Note: the PDK is modified. The flow below ran on ASAP7 with modified .lib files, in which the cells' delays, pin capacitances and power were randomly rescaled. The results are therefore not those of the original ASAP7. The other PDK files (.lef, .gds, wire RC) are unchanged.

$ cat config.mk
export PLATFORM = asap7
export DESIGN_NAME = wishbone_arbiter_flat
export DESIGN_NICKNAME = d
export VERILOG_FILES = /design/src/rtl/wishbone_arbiter_if.sv /design/src/rtl/wishbone_arbiter.sv /design/src/flat_wrapper.sv
export SDC_FILE = /design/constraint.sdc
export NUM_CORES = 1
export LEC_CHECK = 0
export BC_NLDM_LIB_FILES = /design/modified/asap7sc7p5t_AO_RVT_FF_nldm_211120.lib /design/modified/asap7sc7p5t_INVBUF_RVT_FF_nldm_220122.lib /design/modified/asap7sc7p5t_OA_RVT_FF_nldm_211120.lib /design/modified/asap7sc7p5t_SIMPLE_RVT_FF_nldm_211120.lib /design/modified/asap7sc7p5t_SEQ_RVT_FF_nldm_220123.lib
export BUFFER_PORTS_ARGS = -buffer_cell BUFx2_ASAP7_75t_R
export CORE_AREA = 1.5 1.5 5.6 5.8
export CORNER = BC
export CTS_CLUSTER_DIAMETER = 20
export DETAILED_ROUTE_END_ITERATION = 12
export DIE_AREA = 0 0 7.1 7.3
export PLACE_DENSITY = 0.83
export SYNTH_ARGS = -nofsm -noshare
export SYNTH_HDL_FRONTEND = slang
export SYNTH_SLANG_ARGS = --single-unit
$ cat constraint.sdc
# times in ps, capacitances in fF
create_clock -name clk_i -period 260 [get_ports clk_i]
set_input_delay 0 -clock clk_i [delete_from_list [all_inputs] [get_ports clk_i]]
set_output_delay 0 -clock clk_i [all_outputs]
set_load 5 [all_outputs]
$ cat src/rtl/wishbone_arbiter_if.sv
// Bus-arbitration handshake bundle for wishbone_arbiter.
// Signals:
//   req_i    per-master CYC request
//   lock_i   per-master bus lock
//   stb_i    STB of the granted master, already muxed
//   term_i   slave ACK|ERR|RTY of the current transfer
//   gnt_o    one-hot grant or all-zero
//   sel_o    binary index of the granted master
//   busy_o   high while a grant is active
//   to_err_o one-cycle timeout abort pulse
// Modports:
//   slave  - arbiter side: takes requests, drives grants
//   master - requester/testbench side: drives requests, observes grants
interface wishbone_arbiter_if #(
  parameter int unsigned N_MASTER = 4
);
  localparam int unsigned SW = $clog2(N_MASTER);

  logic [N_MASTER-1:0] req_i;
  logic [N_MASTER-1:0] lock_i;
  logic                stb_i;
  logic                term_i;
  logic [N_MASTER-1:0] gnt_o;
  logic [SW-1:0]       sel_o;
  logic                busy_o;
  logic                to_err_o;

  modport slave (
    input  req_i, lock_i, stb_i, term_i,
    output gnt_o, sel_o, busy_o, to_err_o
  );

  modport master (
    output req_i, lock_i, stb_i, term_i,
    input  gnt_o, sel_o, busy_o, to_err_o
  );
endinterface

$ cat src/rtl/wishbone_arbiter.sv
// Round-robin Wishbone bus arbiter with bus-lock support and an optional
// stalled-strobe watchdog.
// Ports:
//   clk_i  sole clock, rising edge
//   rst_i  synchronous active-high reset
//   bus    wishbone_arbiter_if.slave (req_i, lock_i, stb_i, term_i in;
//          gnt_o, sel_o, busy_o, to_err_o out, all outputs registered)
// Parameters:
//   N_MASTER        number of requesting masters (2..16)
//   TIMEOUT_CYCLES  stalled-strobe cycles before abort (1..65535)
// Configuration macro:
//   WB_ARB_TIMEOUT_EN  when defined, builds the watchdog counter and the
//                      ABORT path; otherwise to_err_o is tied low.
module wishbone_arbiter #(
  parameter int unsigned N_MASTER       = 4,
  parameter int unsigned TIMEOUT_CYCLES = 255
) (
  input  logic                  clk_i,
  input  logic                  rst_i,
  wishbone_arbiter_if.slave     bus
);
  localparam int unsigned SW = $clog2(N_MASTER);
  localparam logic [N_MASTER-1:0] ONE_HOT0 = {{(N_MASTER-1){1'b0}}, 1'b1};

  typedef enum logic [1:0] {IDLE, BUSY, ABORT} state_t;

  state_t              state_q;
  logic [N_MASTER-1:0] gnt_q;
  logic [SW-1:0]       sel_q;
  logic [SW-1:0]       last_q;
  logic                busy_q;

  // Rotating priority search starting just after the last winner, so the
  // previous owner is always considered last.
  logic          found;
  logic [SW-1:0] win;
  logic [SW-1:0] cand;

  always_comb begin
    found = 1'b0;
    win   = '0;
    cand  = '0;
    for (int unsigned k = 1; k <= N_MASTER; k++) begin
      cand = SW'((32'(last_q) + k) % N_MASTER);
      if (!found && bus.req_i[cand]) begin
        found = 1'b1;
        win   = cand;
      end
    end
  end

  // Owner keeps the bus while it still requests or holds its lock.
  logic hold;
  assign hold = bus.req_i[sel_q] | bus.lock_i[sel_q];

  logic timeout;

`ifdef WB_ARB_TIMEOUT_EN
  localparam int unsigned TW = $clog2(TIMEOUT_CYCLES + 1);

  logic [TW-1:0] cnt_q;
  logic          to_err_q;

  assign timeout = (cnt_q == TW'(TIMEOUT_CYCLES)) && bus.stb_i && !bus.term_i;

  always_ff @(posedge clk_i) begin
    if (rst_i || state_q != BUSY || !bus.stb_i || bus.term_i) begin
      cnt_q <= '0;
    end else if (cnt_q != TW'(TIMEOUT_CYCLES)) begin
      cnt_q <= cnt_q + 1'b1;
    end
  end

  assign bus.to_err_o = to_err_q;
`else
  logic unused_stall;
  assign unused_stall = bus.stb_i & bus.term_i;
  assign timeout      = 1'b0;
  assign bus.to_err_o = 1'b0;
`endif

  always_ff @(posedge clk_i) begin
    if (rst_i) begin
      state_q  <= IDLE;
      gnt_q    <= '0;
      sel_q    <= '0;
      busy_q   <= 1'b0;
      last_q   <= SW'(N_MASTER - 1);
`ifdef WB_ARB_TIMEOUT_EN
      to_err_q <= 1'b0;
`endif
    end else begin
      case (state_q)
        IDLE: begin
          if (found) begin
            state_q <= BUSY;
            gnt_q   <= ONE_HOT0 << win;
            sel_q   <= win;
            last_q  <= win;
            busy_q  <= 1'b1;
          end
        end
        BUSY: begin
          // Watchdog abort overrides the owner's lock.
          if (timeout) begin
            state_q  <= ABORT;
            gnt_q    <= '0;
            busy_q   <= 1'b0;
`ifdef WB_ARB_TIMEOUT_EN
            to_err_q <= 1'b1;
`endif
          end else if (!hold) begin
            state_q <= IDLE;
            gnt_q   <= '0;
            busy_q  <= 1'b0;
          end
        end
        ABORT: begin
          state_q  <= IDLE;
`ifdef WB_ARB_TIMEOUT_EN
          to_err_q <= 1'b0;
`endif
        end
        default: begin
          state_q <= IDLE;
          gnt_q   <= '0;
          busy_q  <= 1'b0;
        end
      endcase
    end
  end

  assign bus.gnt_o  = gnt_q;
  assign bus.sel_o  = sel_q;
  assign bus.busy_o = busy_q;
endmodule

$ cat src/flat_wrapper.sv
// flat-port wrapper written by rule: the top's interface ports become plain ports
module wishbone_arbiter_flat 
#(
  parameter int unsigned N_MASTER       = 4,
  parameter int unsigned TIMEOUT_CYCLES = 255
)
  (clk_i, rst_i, bus_req_i, bus_lock_i, bus_stb_i, bus_term_i, bus_gnt_o, bus_sel_o, bus_busy_o, bus_to_err_o);
  wishbone_arbiter_if #(.N_MASTER(N_MASTER)) bus_i ();
  input  logic clk_i;
  input  logic rst_i;
  input wire logic [$bits(bus_i.req_i)-1:0] bus_req_i;
  input wire logic [$bits(bus_i.lock_i)-1:0] bus_lock_i;
  input wire logic [$bits(bus_i.stb_i)-1:0] bus_stb_i;
  input wire logic [$bits(bus_i.term_i)-1:0] bus_term_i;
  output wire logic [$bits(bus_i.gnt_o)-1:0] bus_gnt_o;
  output wire logic [$bits(bus_i.sel_o)-1:0] bus_sel_o;
  output wire logic [$bits(bus_i.busy_o)-1:0] bus_busy_o;
  output wire logic [$bits(bus_i.to_err_o)-1:0] bus_to_err_o;
  assign bus_i.req_i = bus_req_i;
  assign bus_i.lock_i = bus_lock_i;
  assign bus_i.stb_i = bus_stb_i;
  assign bus_i.term_i = bus_term_i;
  assign bus_gnt_o = bus_i.gnt_o;
  assign bus_sel_o = bus_i.sel_o;
  assign bus_busy_o = bus_i.busy_o;
  assign bus_to_err_o = bus_i.to_err_o;
  wishbone_arbiter #(.N_MASTER(N_MASTER), .TIMEOUT_CYCLES(TIMEOUT_CYCLES)) u_core (.clk_i(clk_i), .rst_i(rst_i), .bus(bus_i));
endmodule
$ cat asap7_excerpts/config.mk
# Excerpt of asap7/config.mk
# The design's config.mk overrides what is set with ?=.
export DONT_USE_CELLS          = *x1p*_ASAP7* *xp*_ASAP7*
export DONT_USE_CELLS          += SDF* ICG*
export MIN_ROUTING_LAYER       ?= M2
export MIN_CLK_ROUTING_LAYER   ?= M4
export MAX_ROUTING_LAYER       ?= M7
$ cat asap7_excerpts/tech.lef
# Excerpt of asap7/lef/asap7_tech_1x_201209.lef
LAYER M2
  TYPE ROUTING ;
  DIRECTION HORIZONTAL ;
  WIDTH 0.018 ;
  PITCH 0.045 0.036 ;
END M2
LAYER M3
  TYPE ROUTING ;
  DIRECTION VERTICAL ;
  PITCH 0.036 ;
  WIDTH 0.018 ;
END M3
LAYER M4
  TYPE ROUTING ;
  DIRECTION HORIZONTAL ;
  PITCH 0.048 ;
  WIDTH 0.024 ;
END M4
LAYER M5
  TYPE ROUTING ;
  DIRECTION VERTICAL ;
  PITCH 0.048 ;
  WIDTH 0.024 ;
END M5
LAYER M6
  TYPE ROUTING ;
  DIRECTION HORIZONTAL ;
  PITCH 0.064 ;
  WIDTH 0.032 ;
END M6
LAYER M7
  TYPE ROUTING ;
  DIRECTION VERTICAL ;
  PITCH 0.064 ;
  WIDTH 0.032 ;
  TYPE ROUTING ;
  DIRECTION VERTICAL ;
END M7
# Excerpt of asap7/lef/asap7sc7p5t_28_R_1x_220121a.lef
SITE asap7sc7p5t
  CLASS CORE ;
  SIZE 0.054 BY 0.270 ;
END asap7sc7p5t
$ cat asap7_excerpts/setRC.tcl
# Excerpt of asap7/setRC.tcl
# kohm/um and fF/um, for estimates until the routed wires are extracted.
set_layer_rc -layer M2 -resistance 4.62311E-02 -capacitance 1.84542E-01
set_layer_rc -layer M3 -resistance 3.63251E-02 -capacitance 1.53955E-01
set_layer_rc -layer M4 -resistance 2.03083E-02 -capacitance 1.89434E-01
set_layer_rc -layer M5 -resistance 1.93005E-02 -capacitance 1.71593E-01
set_layer_rc -layer M6 -resistance 1.18619E-02 -capacitance 1.76146E-01
set_layer_rc -layer M7 -resistance 1.25311E-02 -capacitance 1.47030E-01
set_wire_rc -signal -resistance 3.23151E-02 -capacitance 1.73323E-01
set_wire_rc -clock -resistance 5.13971E-02 -capacitance 1.44549E-01
$ cat asap7_excerpts/modified/cells.lib
/* modified .lib (not the original values) */
/* An excerpt, not the whole library; the values are the modified ones that the flow read. Cells:
   for some kinds of gate, the type with the most total area after synthesis (run 1). Some cells of
   the worst setup path after layout (run 1) are included. Delay tables are given for some arcs of
   that path, cut to the rows and columns near its slews and loads. Of an arc's conditions, only
   those that set its delay on the path are kept. Further tables are examples, with their first few
   index points only. Units and nominal conditions, the same in each file, are given once. Other
   cells, attributes and tables are omitted. */
/* /design/modified/asap7sc7p5t_AO_RVT_FF_nldm_211120.lib (modified) */
library (asap7sc7p5t_AO_RVT_FF_nldm_211120) {
  delay_model : table_lookup;
  capacitive_load_unit (1,ff);
  leakage_power_unit : "1pW";
  time_unit : "1ps";
  voltage_unit : "1V";
  nom_voltage : 0.77;
  lu_table_template (delay_template_7x7_x1) {
    variable_1 : input_net_transition;
    variable_2 : total_output_net_capacitance;
  }
  cell (AO21x1_ASAP7_75t_R) {
    area : 0.08748;
    leakage_power () {
      value : 127.123;
    }
    pin (Y) {
      direction : output;
      function : "(A1 * A2) + (B)";
    }
    pin (A1) {
      direction : input;
      capacitance : 0.657208;
    }
    pin (A2) {
      direction : input;
      capacitance : 0.672223;
    }
    pin (B) {
      direction : input;
      capacitance : 0.672531;
    }
  }
  cell (AOI221x1_ASAP7_75t_R) {
    area : 0.20412;
    pin (Y) {
      direction : output;
      function : "(!A1 * !B1 * !C) + (!A1 * !B2 * !C) + (!A2 * !B1 * !C) + (!A2 * !B2 * !C)";
      timing () {
        related_pin : "C";
        timing_sense : negative_unate;
        timing_type : combinational;
        when : "(A1 * !A2 * B1 * !B2)";
        cell_rise (delay_template_7x7_x1) {
          index_1 ("10, 20");
          index_2 ("2.88, 5.76");
          values ( \
            "24.7588, 39.1047", \
            "28.5911, 42.9578" \
          );
        }
      }
    }
    pin (A1) {
      direction : input;
      capacitance : 1.0342;
    }
    pin (A2) {
      direction : input;
      capacitance : 0.985492;
    }
    pin (B1) {
      direction : input;
      capacitance : 1.03674;
    }
    pin (B2) {
      direction : input;
      capacitance : 0.99343;
    }
    pin (C) {
      direction : input;
      capacitance : 1.01054;
    }
  }
}
/* /design/modified/asap7sc7p5t_INVBUF_RVT_FF_nldm_220122.lib (modified) */
library (asap7sc7p5t_INVBUF_RVT_FF_nldm_211120) {
  lu_table_template (delay_template_7x7_x1) {
    variable_1 : input_net_transition;
    variable_2 : total_output_net_capacitance;
  }
  power_lut_template (power_template_7x7_x1) {
    variable_1 : input_transition_time;
    variable_2 : total_output_net_capacitance;
  }
  cell (BUFx6f_ASAP7_75t_R) {
    area : 0.1458;
    leakage_power () {
      value : 247.883;
    }
    pin (Y) {
      direction : output;
      function : "A";
      timing () {
        related_pin : "A";
        timing_sense : positive_unate;
        timing_type : combinational;
        cell_rise (delay_template_7x7_x1) {
          index_1 ("5, 10, 20");
          index_2 ("2.88, 5.76, 11.52");
          values ( \
            "19.7879, 22.7946, 27.994", \
            "22.5767, 25.5682, 30.7224", \
            "27.064, 30.0902, 35.2667" \
          );
        }
      }
    }
    pin (A) {
      direction : input;
      capacitance : 1.22651;
    }
  }
  cell (INVx1_ASAP7_75t_R) {
    area : 0.04374;
    leakage_power () {
      value : 33.5947;
    }
    pin (Y) {
      direction : output;
      function : "!A";
      timing () {
        related_pin : "A";
        timing_sense : negative_unate;
        timing_type : combinational;
        cell_fall (delay_template_7x7_x1) {
          index_1 ("20, 40, 80");
          index_2 ("2.88, 5.76");
          values ( \
            "14.3589, 21.2492", \
            "18.6943, 27.2499", \
            "24.021, 35.6269" \
          );
        }
      }
      internal_power () {
        related_pin : "A";
        rise_power (power_template_7x7_x1) {
          index_1 ("5, 10, 20");
          index_2 ("0.72, 1.44, 2.88");
          values ( \
            "0.088985, 0.0916463, 0.09383", \
            "0.0856773, 0.087279, 0.0889", \
            "0.0868327, 0.0874585, 0.0879806" \
          );
        }
      }
    }
    pin (A) {
      direction : input;
      capacitance : 0.663205;
    }
  }
}
/* /design/modified/asap7sc7p5t_OA_RVT_FF_nldm_211120.lib (modified) */
library (asap7sc7p5t_OA_RVT_FF_nldm_211120) {
  lu_table_template (delay_template_7x7_x1) {
    variable_1 : input_net_transition;
    variable_2 : total_output_net_capacitance;
  }
  power_lut_template (power_template_7x7_x1) {
    variable_1 : input_transition_time;
    variable_2 : total_output_net_capacitance;
  }
  cell (OA211x2_ASAP7_75t_R) {
    area : 0.11664;
    pin (Y) {
      direction : output;
      function : "(A1 * B * C) + (A2 * B * C)";
      timing () {
        related_pin : "C";
        timing_sense : positive_unate;
        timing_type : combinational;
        when : "(A1 * A2 * B)";
        cell_fall (delay_template_7x7_x1) {
          index_1 ("20, 40, 80");
          index_2 ("1.44, 2.88");
          values ( \
            "45.0513, 49.1722", \
            "55.0549, 59.1785", \
            "72.058, 76.4455" \
          );
        }
      }
    }
    pin (A1) {
      direction : input;
      capacitance : 0.616929;
    }
    pin (A2) {
      direction : input;
      capacitance : 0.650278;
    }
    pin (B) {
      direction : input;
      capacitance : 0.498199;
    }
    pin (C) {
      direction : input;
      capacitance : 0.509878;
    }
  }
  cell (OAI22x1_ASAP7_75t_R) {
    area : 0.1458;
    leakage_power () {
      value : 118.877;
    }
    pin (Y) {
      direction : output;
      function : "(!A1 * !A2) + (!B1 * !B2)";
      timing () {
        related_pin : "B1";
        timing_sense : negative_unate;
        timing_type : combinational;
        when : "(A1 * A2 * !B2)";
        cell_rise (delay_template_7x7_x1) {
          index_1 ("40, 80");
          index_2 ("0.72, 1.44");
          values ( \
            "21.5647, 25.0893", \
            "27.8808, 32.2429" \
          );
        }
      }
      internal_power () {
        related_pin : "B2";
        when : "(!A1 * A2 * !B1)";
        rise_power (power_template_7x7_x1) {
          index_1 ("5, 10");
          index_2 ("0.72, 1.44");
          values ( \
            "0.49401, 0.495321", \
            "0.485545, 0.48595" \
          );
        }
      }
    }
    pin (A1) {
      direction : input;
      capacitance : 1.36531;
    }
    pin (A2) {
      direction : input;
      capacitance : 1.52212;
    }
    pin (B1) {
      direction : input;
      capacitance : 1.259;
    }
    pin (B2) {
      direction : input;
      capacitance : 1.42416;
    }
  }
}
/* /design/modified/asap7sc7p5t_SIMPLE_RVT_FF_nldm_211120.lib (modified) */
library (asap7sc7p5t_SIMPLE_RVT_FF_nldm_250407) {
  lu_table_template (delay_template_7x7) {
    variable_1 : input_net_transition;
    variable_2 : total_output_net_capacitance;
  }
  cell (AND2x2_ASAP7_75t_R) {
    area : 0.08748;
    cell_leakage_power : 96.8729;
    leakage_power () {
      value : 96.8729;
    }
    pin (Y) {
      direction : output;
      function : "(A * B)";
      timing () {
        related_pin : "A";
        timing_sense : positive_unate;
        timing_type : combinational;
        cell_rise (delay_template_7x7) {
          index_1 ("5, 10, 20");
          index_2 ("1.44, 2.88, 5.76");
          values ( \
            "25.2149, 29.5324, 36.9802", \
            "26.8979, 31.2113, 38.6493", \
            "29.9015, 34.2378, 41.6978" \
          );
        }
      }
    }
    pin (A) {
      direction : input;
      capacitance : 0.74084;
    }
    pin (B) {
      direction : input;
      capacitance : 0.755884;
    }
  }
  cell (NAND2x1_ASAP7_75t_R) {
    area : 0.08748;
    cell_leakage_power : 86.8971;
    leakage_power () {
      value : 86.8971;
    }
    pin (Y) {
      direction : output;
      function : "(!A) + (!B)";
      timing () {
        related_pin : "B";
        timing_sense : negative_unate;
        timing_type : combinational;
        cell_fall (delay_template_7x7) {
          index_1 ("40, 80");
          index_2 ("1.44, 2.88");
          values ( \
            "21.8547, 30.9551", \
            "26.1824, 38.3884" \
          );
        }
      }
    }
    pin (A) {
      direction : input;
      capacitance : 0.981872;
    }
    pin (B) {
      direction : input;
      capacitance : 0.9833;
    }
  }
  cell (NOR2x1_ASAP7_75t_R) {
    area : 0.08748;
    cell_leakage_power : 37.6158;
    leakage_power () {
      value : 37.6158;
    }
    pin (Y) {
      direction : output;
      function : "(!A * !B)";
      timing () {
        related_pin : "A";
        timing_sense : negative_unate;
        timing_type : combinational;
        cell_rise (delay_template_7x7) {
          index_1 ("5, 10");
          index_2 ("0.72, 1.44");
          values ( \
            "9.33562, 11.9348", \
            "11.0125, 13.6947" \
          );
        }
      }
    }
    pin (A) {
      direction : input;
      capacitance : 1.28554;
    }
    pin (B) {
      direction : input;
      capacitance : 1.30294;
    }
  }
  cell (OR2x2_ASAP7_75t_R) {
    area : 0.08748;
    cell_leakage_power : 148.451;
    leakage_power () {
      value : 148.451;
    }
    pin (Y) {
      direction : output;
      function : "(A) + (B)";
      timing () {
        related_pin : "A";
        timing_sense : positive_unate;
        timing_type : combinational;
        cell_rise (delay_template_7x7) {
          index_1 ("5, 10, 20");
          index_2 ("1.44, 2.88, 5.76");
          values ( \
            "17.4261, 20.2996, 25.3651", \
            "19.3302, 22.1962, 27.2711", \
            "22.9188, 25.7847, 30.8462" \
          );
        }
      }
    }
    pin (A) {
      direction : input;
      capacitance : 0.574119;
    }
    pin (B) {
      direction : input;
      capacitance : 0.572042;
    }
  }
  cell (TIELOx1_ASAP7_75t_R) {
    area : 0.04374;
    cell_leakage_power : 2.39813;
    leakage_power () {
      value : 2.39813;
    }
    pin (L) {
      direction : output;
      function : "0";
    }
  }
}
/* /design/modified/asap7sc7p5t_SEQ_RVT_FF_nldm_220123.lib (modified) */
library (asap7sc7p5t_SEQ_RVT_FF_nldm_220123) {
  lu_table_template (delay_template_7x7) {
    variable_1 : input_net_transition;
    variable_2 : total_output_net_capacitance;
  }
  power_lut_template (passive_power_template_7x1) {
    variable_1 : input_transition_time;
  }
  cell (DFFHQNx1_ASAP7_75t_R) {
    area : 0.2916;
    leakage_power () {
      value : 239.61;
    }
    pin (QN) {
      direction : output;
      function : "IQN";
      timing () {
        related_pin : "CLK";
        timing_sense : non_unate;
        timing_type : rising_edge;
        cell_rise (delay_template_7x7) {
          index_1 ("20, 40");
          index_2 ("2.88, 5.76");
          values ( \
            "63.4722, 75.8728", \
            "68.5178, 80.9169" \
          );
        }
      }
    }
    pin (CLK) {
      direction : input;
      capacitance : 0.52201;
      internal_power () {
        when : "(!D * !QN)";
        fall_power (passive_power_template_7x1) {
          index_1 ("5, 10");
          values ( \
            "0.613148, 0.608199" \
          );
        }
      }
    }
    pin (D) {
      direction : input;
      capacitance : 0.62135;
    }
    ff (IQN,IQNN) {
      clocked_on : "CLK";
      next_state : "!D";
    }
  }
}
# results with the modified .lib
== Cells and area after synthesis (run 1), for the excerpt's cell types ==
Instances and area
  DFFHQNx1: number 9, area of all instances 2.624 µm²
  OAI22x1: number 4, area of all instances 0.583 µm²
  INVx1: number 13, area of all instances 0.569 µm²
  AO21x1: number 6, area of all instances 0.525 µm²
  OA211x2: number 3, area of all instances 0.350 µm²
  OR2x2: number 4, area of all instances 0.350 µm²
  AND2x2: number 3, area of all instances 0.262 µm²
  NAND2x1: number 3, area of all instances 0.262 µm²
  AOI221x1: number 1, area of all instances 0.204 µm²
  BUFx6f: number 1, area of all instances 0.146 µm²
  NOR2x1: number 1, area of all instances 0.087 µm²
  TIELOx1: number 1, area of all instances 0.044 µm²
  other types (11): number 16, area of all instances 1.793 µm²
  total: number 65, area of all instances 7.800 µm²

== Cell delays on the worst setup path of the routed design (run 1) ==
Loads are pin plus wire capacitance. Wire resistance can move a delay away from a plain table lookup.
Start of the path
  path type: reg2reg
  launch clock arrival: 52.1 ps
Arcs
  DFFHQNx1: timing arc CLK to QN, transitions rise to rise, wire delay to the input 0.0 ps, input slew 21.5 ps, load 3.08 fF, arc delay 64.6 ps
  INVx1: timing arc A to Y, transitions rise to fall, wire delay to the input 0.2 ps, input slew 37.2 ps, load 3.83 fF, arc delay 20.7 ps
  OA211x2: timing arc C to Y, transitions fall to fall, wire delay to the input 0.3 ps, input slew 27.7 ps, load 1.14 fF, arc delay 48.0 ps
  AOI221x1: timing arc C to Y, transitions fall to rise, wire delay to the input 0.1 ps, input slew 14.6 ps, load 3.30 fF, arc delay 28.5 ps
  NAND2x1: timing arc B to Y, transitions rise to fall, wire delay to the input 0.3 ps, input slew 47.8 ps, load 2.83 fF, arc delay 32.0 ps
  OAI22x1: timing arc B1 to Y, transitions fall to rise, wire delay to the input 0.3 ps, input slew 43.2 ps, load 0.86 fF, arc delay 22.7 ps
End of the path
  arrival time: 269.9 ps
  data required time: 297.7 ps
  path slack: 27.8 ps

# results with the modified .lib
==> results of run 1 <==
cell usage after synthesis:
master | number | area share (%)
AND3x1 | 1 | 1.1
OR4x2 | 1 | 1.5
BUFx6f | 1 | 1.9
INVx1 | 13 | 7.3
BUFx3 | 1 | 1.1
DFFHQNx1 | 9 | 34
AOI211x1 | 1 | 2.2
TIELOx1 | 1 | 0.56
AO21x1 | 6 | 6.7
NOR2x1 | 1 | 1.1
OAI22x1 | 4 | 7.5
AO221x1 | 1 | 1.9
OA21x2 | 3 | 3.9
AO22x1 | 1 | 1.7
AOI221x1 | 1 | 2.6
BUFx2 | 1 | 0.93
AND2x4 | 1 | 1.9
OR2x6 | 1 | 2.2
AND2x2 | 3 | 3.4
OR2x2 | 4 | 4.5
NAND2x1 | 3 | 3.4
OR3x1 | 4 | 4.5
OA211x2 | 3 | 4.5
state kept, by name (all words and copies together) (netlist names):
signal and flops:
u_core.bus.gnt_o 4, u_core.bus.sel_o 2, u_core.last_q 2, u_core.bus.busy_o 1
final timing paths:
check / slack (ps) / end / depth (start not counted)
worst max-delay path: 28 / u_core.bus.gnt_o[2]$_SDFFE_PP0P_ / 5
worst min-delay path: 8 / u_core.bus.busy_o$_SDFFE_PP0P_ / 3
worst max register to register: 28 / u_core.bus.gnt_o[2]$_SDFFE_PP0P_ / 5
worst min register to register: 52 / u_core.bus.gnt_o[1]$_SDFFE_PP0P_ / 1
cell families (layout without fill, tap and decap cells):
logic type	count (synthesis)	count (layout)
DFF	9	9
other	1	1
AOI/OAI and AO/OA	20	20
buffers and inverters	16	34
and+or+nand+nor	19	19
per-layer routing:
metal	vias to the layer above	track usage, %	part of all wire (%)
M4	9	1.70	7.8
M2	308	6.24	39
M7	-	0	0
M6	0	0	0
M1	252	-	-
M3	24	7.00	45
M5	0	3.48	7.1
area by class of cell:
type	count	area (µm²)
fill	91	6.50
multi-input combinational	39	4.26
sequential	9	2.62
timing repair buffer	17	1.24
tap	30	0.875
inverter	13	0.569
clock buffer	4	0.292
tie	1	0.0437
what timing repair did:
item | CTS | global route
setup endpoints to repair | 0 | 0
hold buffers | 1 | 0
endpoints found under the hold margin | 7 | 0
worst max-delay path: stages, from the launching register on:
cell and delay, ps:
DFFHQNx1 65, INVx1 21, OA211x2 48, AOI221x1 28, NAND2x1 32, OAI22x1 23
report_power, final:
group / total [mW] / internal [mW] / switching (mW)
Combinational: 0.0476 / 0.0194 / 0.0282
Sequential: 0.0551 / 0.0499 / 0.00521
Clock: 0.0342 / 0.0169 / 0.0173
Total: 0.137 / 0.0862 / 0.0508
==> impl_results.md, run 1 <==
* Final std cells w/o fill at 113
* Layout cell share with drive strength beyond 1 at between 40% and 50%
* CP required at 298 ps
* Final setup viols at 0
* Final period util at between 80% and 90%
* X dimension of the die at 7.10 µm
* Count of boundary I/O pins at 20
* Placed Area at 9.54 µm²
* Worst clock skew at 2.64 ps
* Routed via count at 593
* Wirelength per Cell at 1.25 µm
* TNS Setup at 0 ps
* Number of setup buffers added after CTS at 0
* M3 WL post-DR at 63 µm
* Simple-gate share of the synthesized area at 23.6%
* FF-to-FF Start: u_core.last_q[1]$_SDFFE_PP1P_
* Starting DRT DRC Count at 2
* # diodes at 0
* Register area share after synthesis at 33.6%
* Status: completed
* Largest family of logic cells by synthesized area: compound AO/OA/AOI/OAI gates
* Via-per-instance ratio at 5.25
* Slew HR at 80.3%
* TritonCTS clock tree: built
* Drc violations at 0
* WP data arrival at 270 ps
* Worst hold start: bus_req_i[2]
* Starting Density at 47.6%
* Root Buffer: BUFx2
* Clock sink count at 9
* Antenna viol nets, final at 0
* Total core area at 16.4 µm²
* Finished Core Util at between 60% and 70%
* Fin. max-slew vios at 0
* Worst slew pin tran at 63.1 ps
* GPL Wtd Cong at roughly 0.55
* Commonest non-fill, non-tap cells in the layout: BUFx2, INVx1, DFFHQNx1
* Net Count, Synth at 77
* Yosys Warn Count at 1
* RSZ-0062 raised after global routing: false
* Gr usage total at 3.71%
* H-tree levels at 1
* Syn Std Cell Area at 7.80 µm²
* Layout area overhead at 26.9%
* Leakage power at about 7 nW
* Clock Latency Late Sink at 52 ps
* CP startpoint: u_core.last_q[1]$_SDFFE_PP1P_
* DIE AREA at 51.8 µm²
* Max VDD drop at 0.00280 V
* Wl on M2 at 55 µm
* Instance count of the mapped netlist at 65
* WHS at 8.08 ps
* CP Max Fanout at 5
* Clk buf depth at 2
* Post-synthesis compound-gate area fraction at 31.0%
* Post-Syn Area per Cell at 0.120 µm²
* Final Hold Fails at 0
* Dpl ws at approximately 24 ps
* WS Path Type: flop to flop
* Pwr Density at 13800 nW/µm²
* Fin area at between 9 and 10 µm²
* Largest net degree at the start of global routing at 7
* Pwr Total at 137 µW
* Hold Crit Class: input port to flop
* Unique masters post-synth at 23
* 1st-pass router iterations at 2
* Row cnt at 15
* Final #Nets at 96
* First-pass GRT wire length at 239 µm
* DR WL M4 at roughly 11 µm
* Die Ht at 7.30 µm
* Adder-cell area share of the yosys netlist at 0%
* Number of CTS-inserted buffers at 3
* Clock transition time at the flip-flop clock pins of the worst setup and hold paths at around 22 ps
* Inst Count DP at 108
* Setup WS post-layout at 27.8 ps
* Routed wire length at 141 µm
* Yosys reg bits at 9
* # resized after CTS at 0
* Setup crit end kind: flop
* HPWL after DPL at 122 µm
* Xor and xnor area share after synthesis at 0%
* Grt ovf at 0
* Fmax at 4.31 GHz
* Max_cap viols at 0
* Minimum clock period at 232 ps
* Port buffer count at 16
* Vias in the first global route at between 500 and 600
* Commonest non-fill, non-tap cell in the layout: BUFx2
* CP startpoint kind: flop
Note: power is estimated with default switching activity, not from simulation.
==> inputs of run 2 (changes only) <==
--- a/config.mk
+++ b/config.mk
@@ -5,14 +5,15 @@
 export SDC_FILE = /design/constraint.sdc
 export NUM_CORES = 1
 export LEC_CHECK = 0
+export ABC_AREA = 1
 export BC_NLDM_LIB_FILES = /design/modified/asap7sc7p5t_AO_RVT_FF_nldm_211120.lib /design/modified/asap7sc7p5t_INVBUF_RVT_FF_nldm_220122.lib /design/modified/asap7sc7p5t_OA_RVT_FF_nldm_211120.lib /design/modified/asap7sc7p5t_SIMPLE_RVT_FF_nldm_211120.lib /design/modified/asap7sc7p5t_SEQ_RVT_FF_nldm_220123.lib
 export BUFFER_PORTS_ARGS = -buffer_cell BUFx2_ASAP7_75t_R
-export CORE_AREA = 1.5 1.5 5.6 5.8
+export CORE_MARGIN = 1.5
+export CORE_UTILIZATION = 55
 export CORNER = BC
 export CTS_CLUSTER_DIAMETER = 20
 export DETAILED_ROUTE_END_ITERATION = 12
-export DIE_AREA = 0 0 7.1 7.3
-export PLACE_DENSITY = 0.83
+export PLACE_DENSITY = 0.88
 export SYNTH_ARGS = -nofsm -noshare
 export SYNTH_HDL_FRONTEND = slang
 export SYNTH_SLANG_ARGS = --single-unit
# results with the modified .lib
==> run 2 against run 1 <==
The run now ends with setup timing unresolved. Flip-flop and latch count unchanged. Sequential share of layout area fell by 11 points. Global-route usage is 2.9 points higher. Non-clock buffer count increased by 19. Maximum frequency is 29% lower. Design area rose by 68%. Critical endpoint unchanged. Largest power group is now combinational logic.
==> impl_results.md, run 2 <==
* Most frequent cell after synthesis: INVx1
* Clk buf depth at 2
* Commonest non-fill, non-tap cells in the layout: BUFx2, INVx1, NOR2x1
* Top FF cell, synth: DFFHQNx1
* TNS Setup at -458 ps
* Yosys top cell by area: DFFHQNx1
* Register area share after synthesis at 20.7%
* WS Path Type: flop to flop
* Clock transition time at the flip-flop clock pins of the worst setup and hold paths at ~27 ps
* HPWL after DPL at ~210 µm
* Yosys Warn Count at 1
* Count of boundary I/O pins at 20
* DR WL M4 at 33 µm
* Grt ovf at 0
* Drc violations at 0
* Gr usage total at under 10%
* Pwr Total at 535 µW
* Final #Nets at 159
* Final Hold Fails at 0
* Minimum clock period at 326 ps
* RSZ-0062 raised after global routing: true
* Worst clock skew at 2.76 ps
* WHS at 2.42 ps
* Layout area overhead at 31.7%
* Root Buffer: BUFx2
* Hold Crit Class: input port to flop
* Starting DRT DRC Count at 22
* Clock Latency Late Sink at between 50 and 60 ps
* Antenna viol nets, final at 0
* X dimension of the die at a little under 8 µm
* 1st-pass router iterations at 4
* Die Ht at 7.80 µm
* Port buffer count at 16
* Clock sink count at 9
* Max reg flops at 4
* Wl on M2 at 104 µm
* Leakage power at 11.3 nW
* TritonCTS clock tree: built
* Number of CTS-inserted buffers at 3
* Row cnt at 17
* Synth area leaders: DFFHQNx1, AOI21x1, NOR2x1
* Slew HR at 79.1%
* Max VDD drop at 0.0106 V
* Commonest non-fill, non-tap cell in the layout: BUFx2
* Final std cells w/o fill at 180
* Max_cap viols at 0
* Violated checks: setup timing
* Post-synth top cells: INVx1, NOR2x1, AOI21x1
* Inst Count DP at 169
* M3 WL post-DR at roughly 150 µm
* Layout cell share with drive strength beyond 1 at 40.4%
* Routed wire length at just over 300 µm
* GPL Wtd Cong at ~0.53
* Setup crit end kind: flop
* Final setup viols at 9
* Status: complete, but fails checks
* First-pass GRT wire length at 500 µm
* Syn Std Cell Area at 12.7 µm²
* Ys async rst share at 0%
* Post-Syn Area per Cell at 0.113 µm²
* Setup WS post-layout at -65.5 ps
* Largest net degree at the start of global routing at 10
* Starting Density at between 50% and 60%
* Total core area at 21.8 µm²
* CP startpoint kind: flop
* Pwr Density at between 30000 and 40000 nW/µm²
* Final period util at 125%
* Top cell type's share of synthesized area at between 20% and 30%
* Fmax at 3.07 GHz
* Unique masters post-synth at 24
* Vias in the first global route at between 1000 and 1500
* Worst slew pin tran at 66.8 ps
* Yosys reg bits at 9
* Fin. max-slew vios at 0
* Routed via count at 1099
* # diodes at 0
* CP required at 299 ps
* CP Max Fanout at 6
* Instance count of the mapped netlist at between 100 and 150
* Net Count, Synth at 124
* WP data arrival at approximately 360 ps
* Via-per-instance ratio at ~6.1
* DIE AREA at just over 60 µm²
* H-tree levels at 1
* Wirelength per Cell at 1.68 µm
-- run 2: changes by cell type after synthesis, sizes merged, moves of 4 or more --
| cell | previous run | this run |
|---|---|---|
| INV | 13 | 23 |
| NOR2 | 1 | 20 |
| AND2 | 4 | 0 |
| NOR3 | 0 | 7 |
| AOI21 | 0 | 15 |
| NAND2 | 3 | 8 |
-- run 2: what timing repair did --
action,CTS,global route
setup endpoints to repair,9,9
gates resized for setup,8,3
pin swaps,13,7
endpoints found under the hold margin,7,0
setup buffers,6,0
hold buffers,1,0
-- run 2: per-layer routing --
layer | vias up | part of all wire [%] | GRT usage [%]
M1 | 418 | - | -
M2 | 584 | 34 | 13.0
M3 | 76 | 50 | 14.0
M4 | 21 | 11 | 2.57
M5 | 0 | 4.3 | 2.33
M6 | 0 | 0 | 0
M7 | - | 0 | 0
-- run 2: critical path, cell delays in order (launching register included) --
cell	delay, ps
DFFHQNx2	78
BUFx6f	41
OR2x2	24
AOI21x1	22
NOR2x2	33
NOR3x1	26
AOI21x1	19
NAND2x2	31
AOI21x1	18
NOR2x1	13
-- run 2: stage by stage --
stage | utilization, % | setup slack [ps] | cell area [µm²]
2_1_floorplan | - | -37.5 | 12.8
3_3_place_gp | 70.7 | -61.2 | 15.4
3_5_place_dp | 70.7 | -67.8 | 15.4
4_1_cts | 76.1 | -58.8 | 16.6
5_1_grt | 76.4 | -72.6 | 16.7
6_report | 76.4 | -65.5 | 16.7
-- run 2: where the power goes --
part | internal (mW) | switching, mW
clock | 0.0169 | 0.0208
sequential | 0.0761 | 0.0274
combinational | 0.138 | 0.257
-- run 2: cell type report --
class                   instances  area [µm²]
fillers                        83        5.15
clock buffers                   4       0.292
multi-input cells              73        8.43
well taps                      34       0.991
repair buffers                 36        3.16
inverters                      23        1.11
flip-flops and latches          9        2.64
tie cells                       1      0.0437
-- run 2: cell families (layout without fill, tap and decap cells) --
group                  Yosys count  after routing  synth area share [%]
flip-flops                       9              9                  20.7
XOR/XNOR                         2              2                  2.53
AND/OR/NAND/NOR                 40             40                  32.6
buffers and inverters           29             63                  14.3
other                            1              1                 0.346
AO/OA/AOI/OAI                   31             31                  29.5
-- run 2: final timing paths --
| kind | from | end | slack (ps) | depth (start not counted) |
|---|---|---|---|---|
| worst max-delay path | u_core.last_q[0]$_SDFFE_PP1P_ | u_core.bus.gnt_o[2]$_SDFFE_PP0P_ | -66 | 9 |
| worst min-delay path | rst_i | u_core.bus.sel_o[1]$_SDFFE_PP0P_ | 2 | 3 |
| worst max register to register | u_core.last_q[0]$_SDFFE_PP1P_ | u_core.bus.gnt_o[2]$_SDFFE_PP0P_ | -66 | 9 |
| worst min register to register | u_core.bus.sel_o[0]$_SDFFE_PP0P_ | u_core.bus.sel_o[0]$_SDFFE_PP0P_ | 80 | 1 |
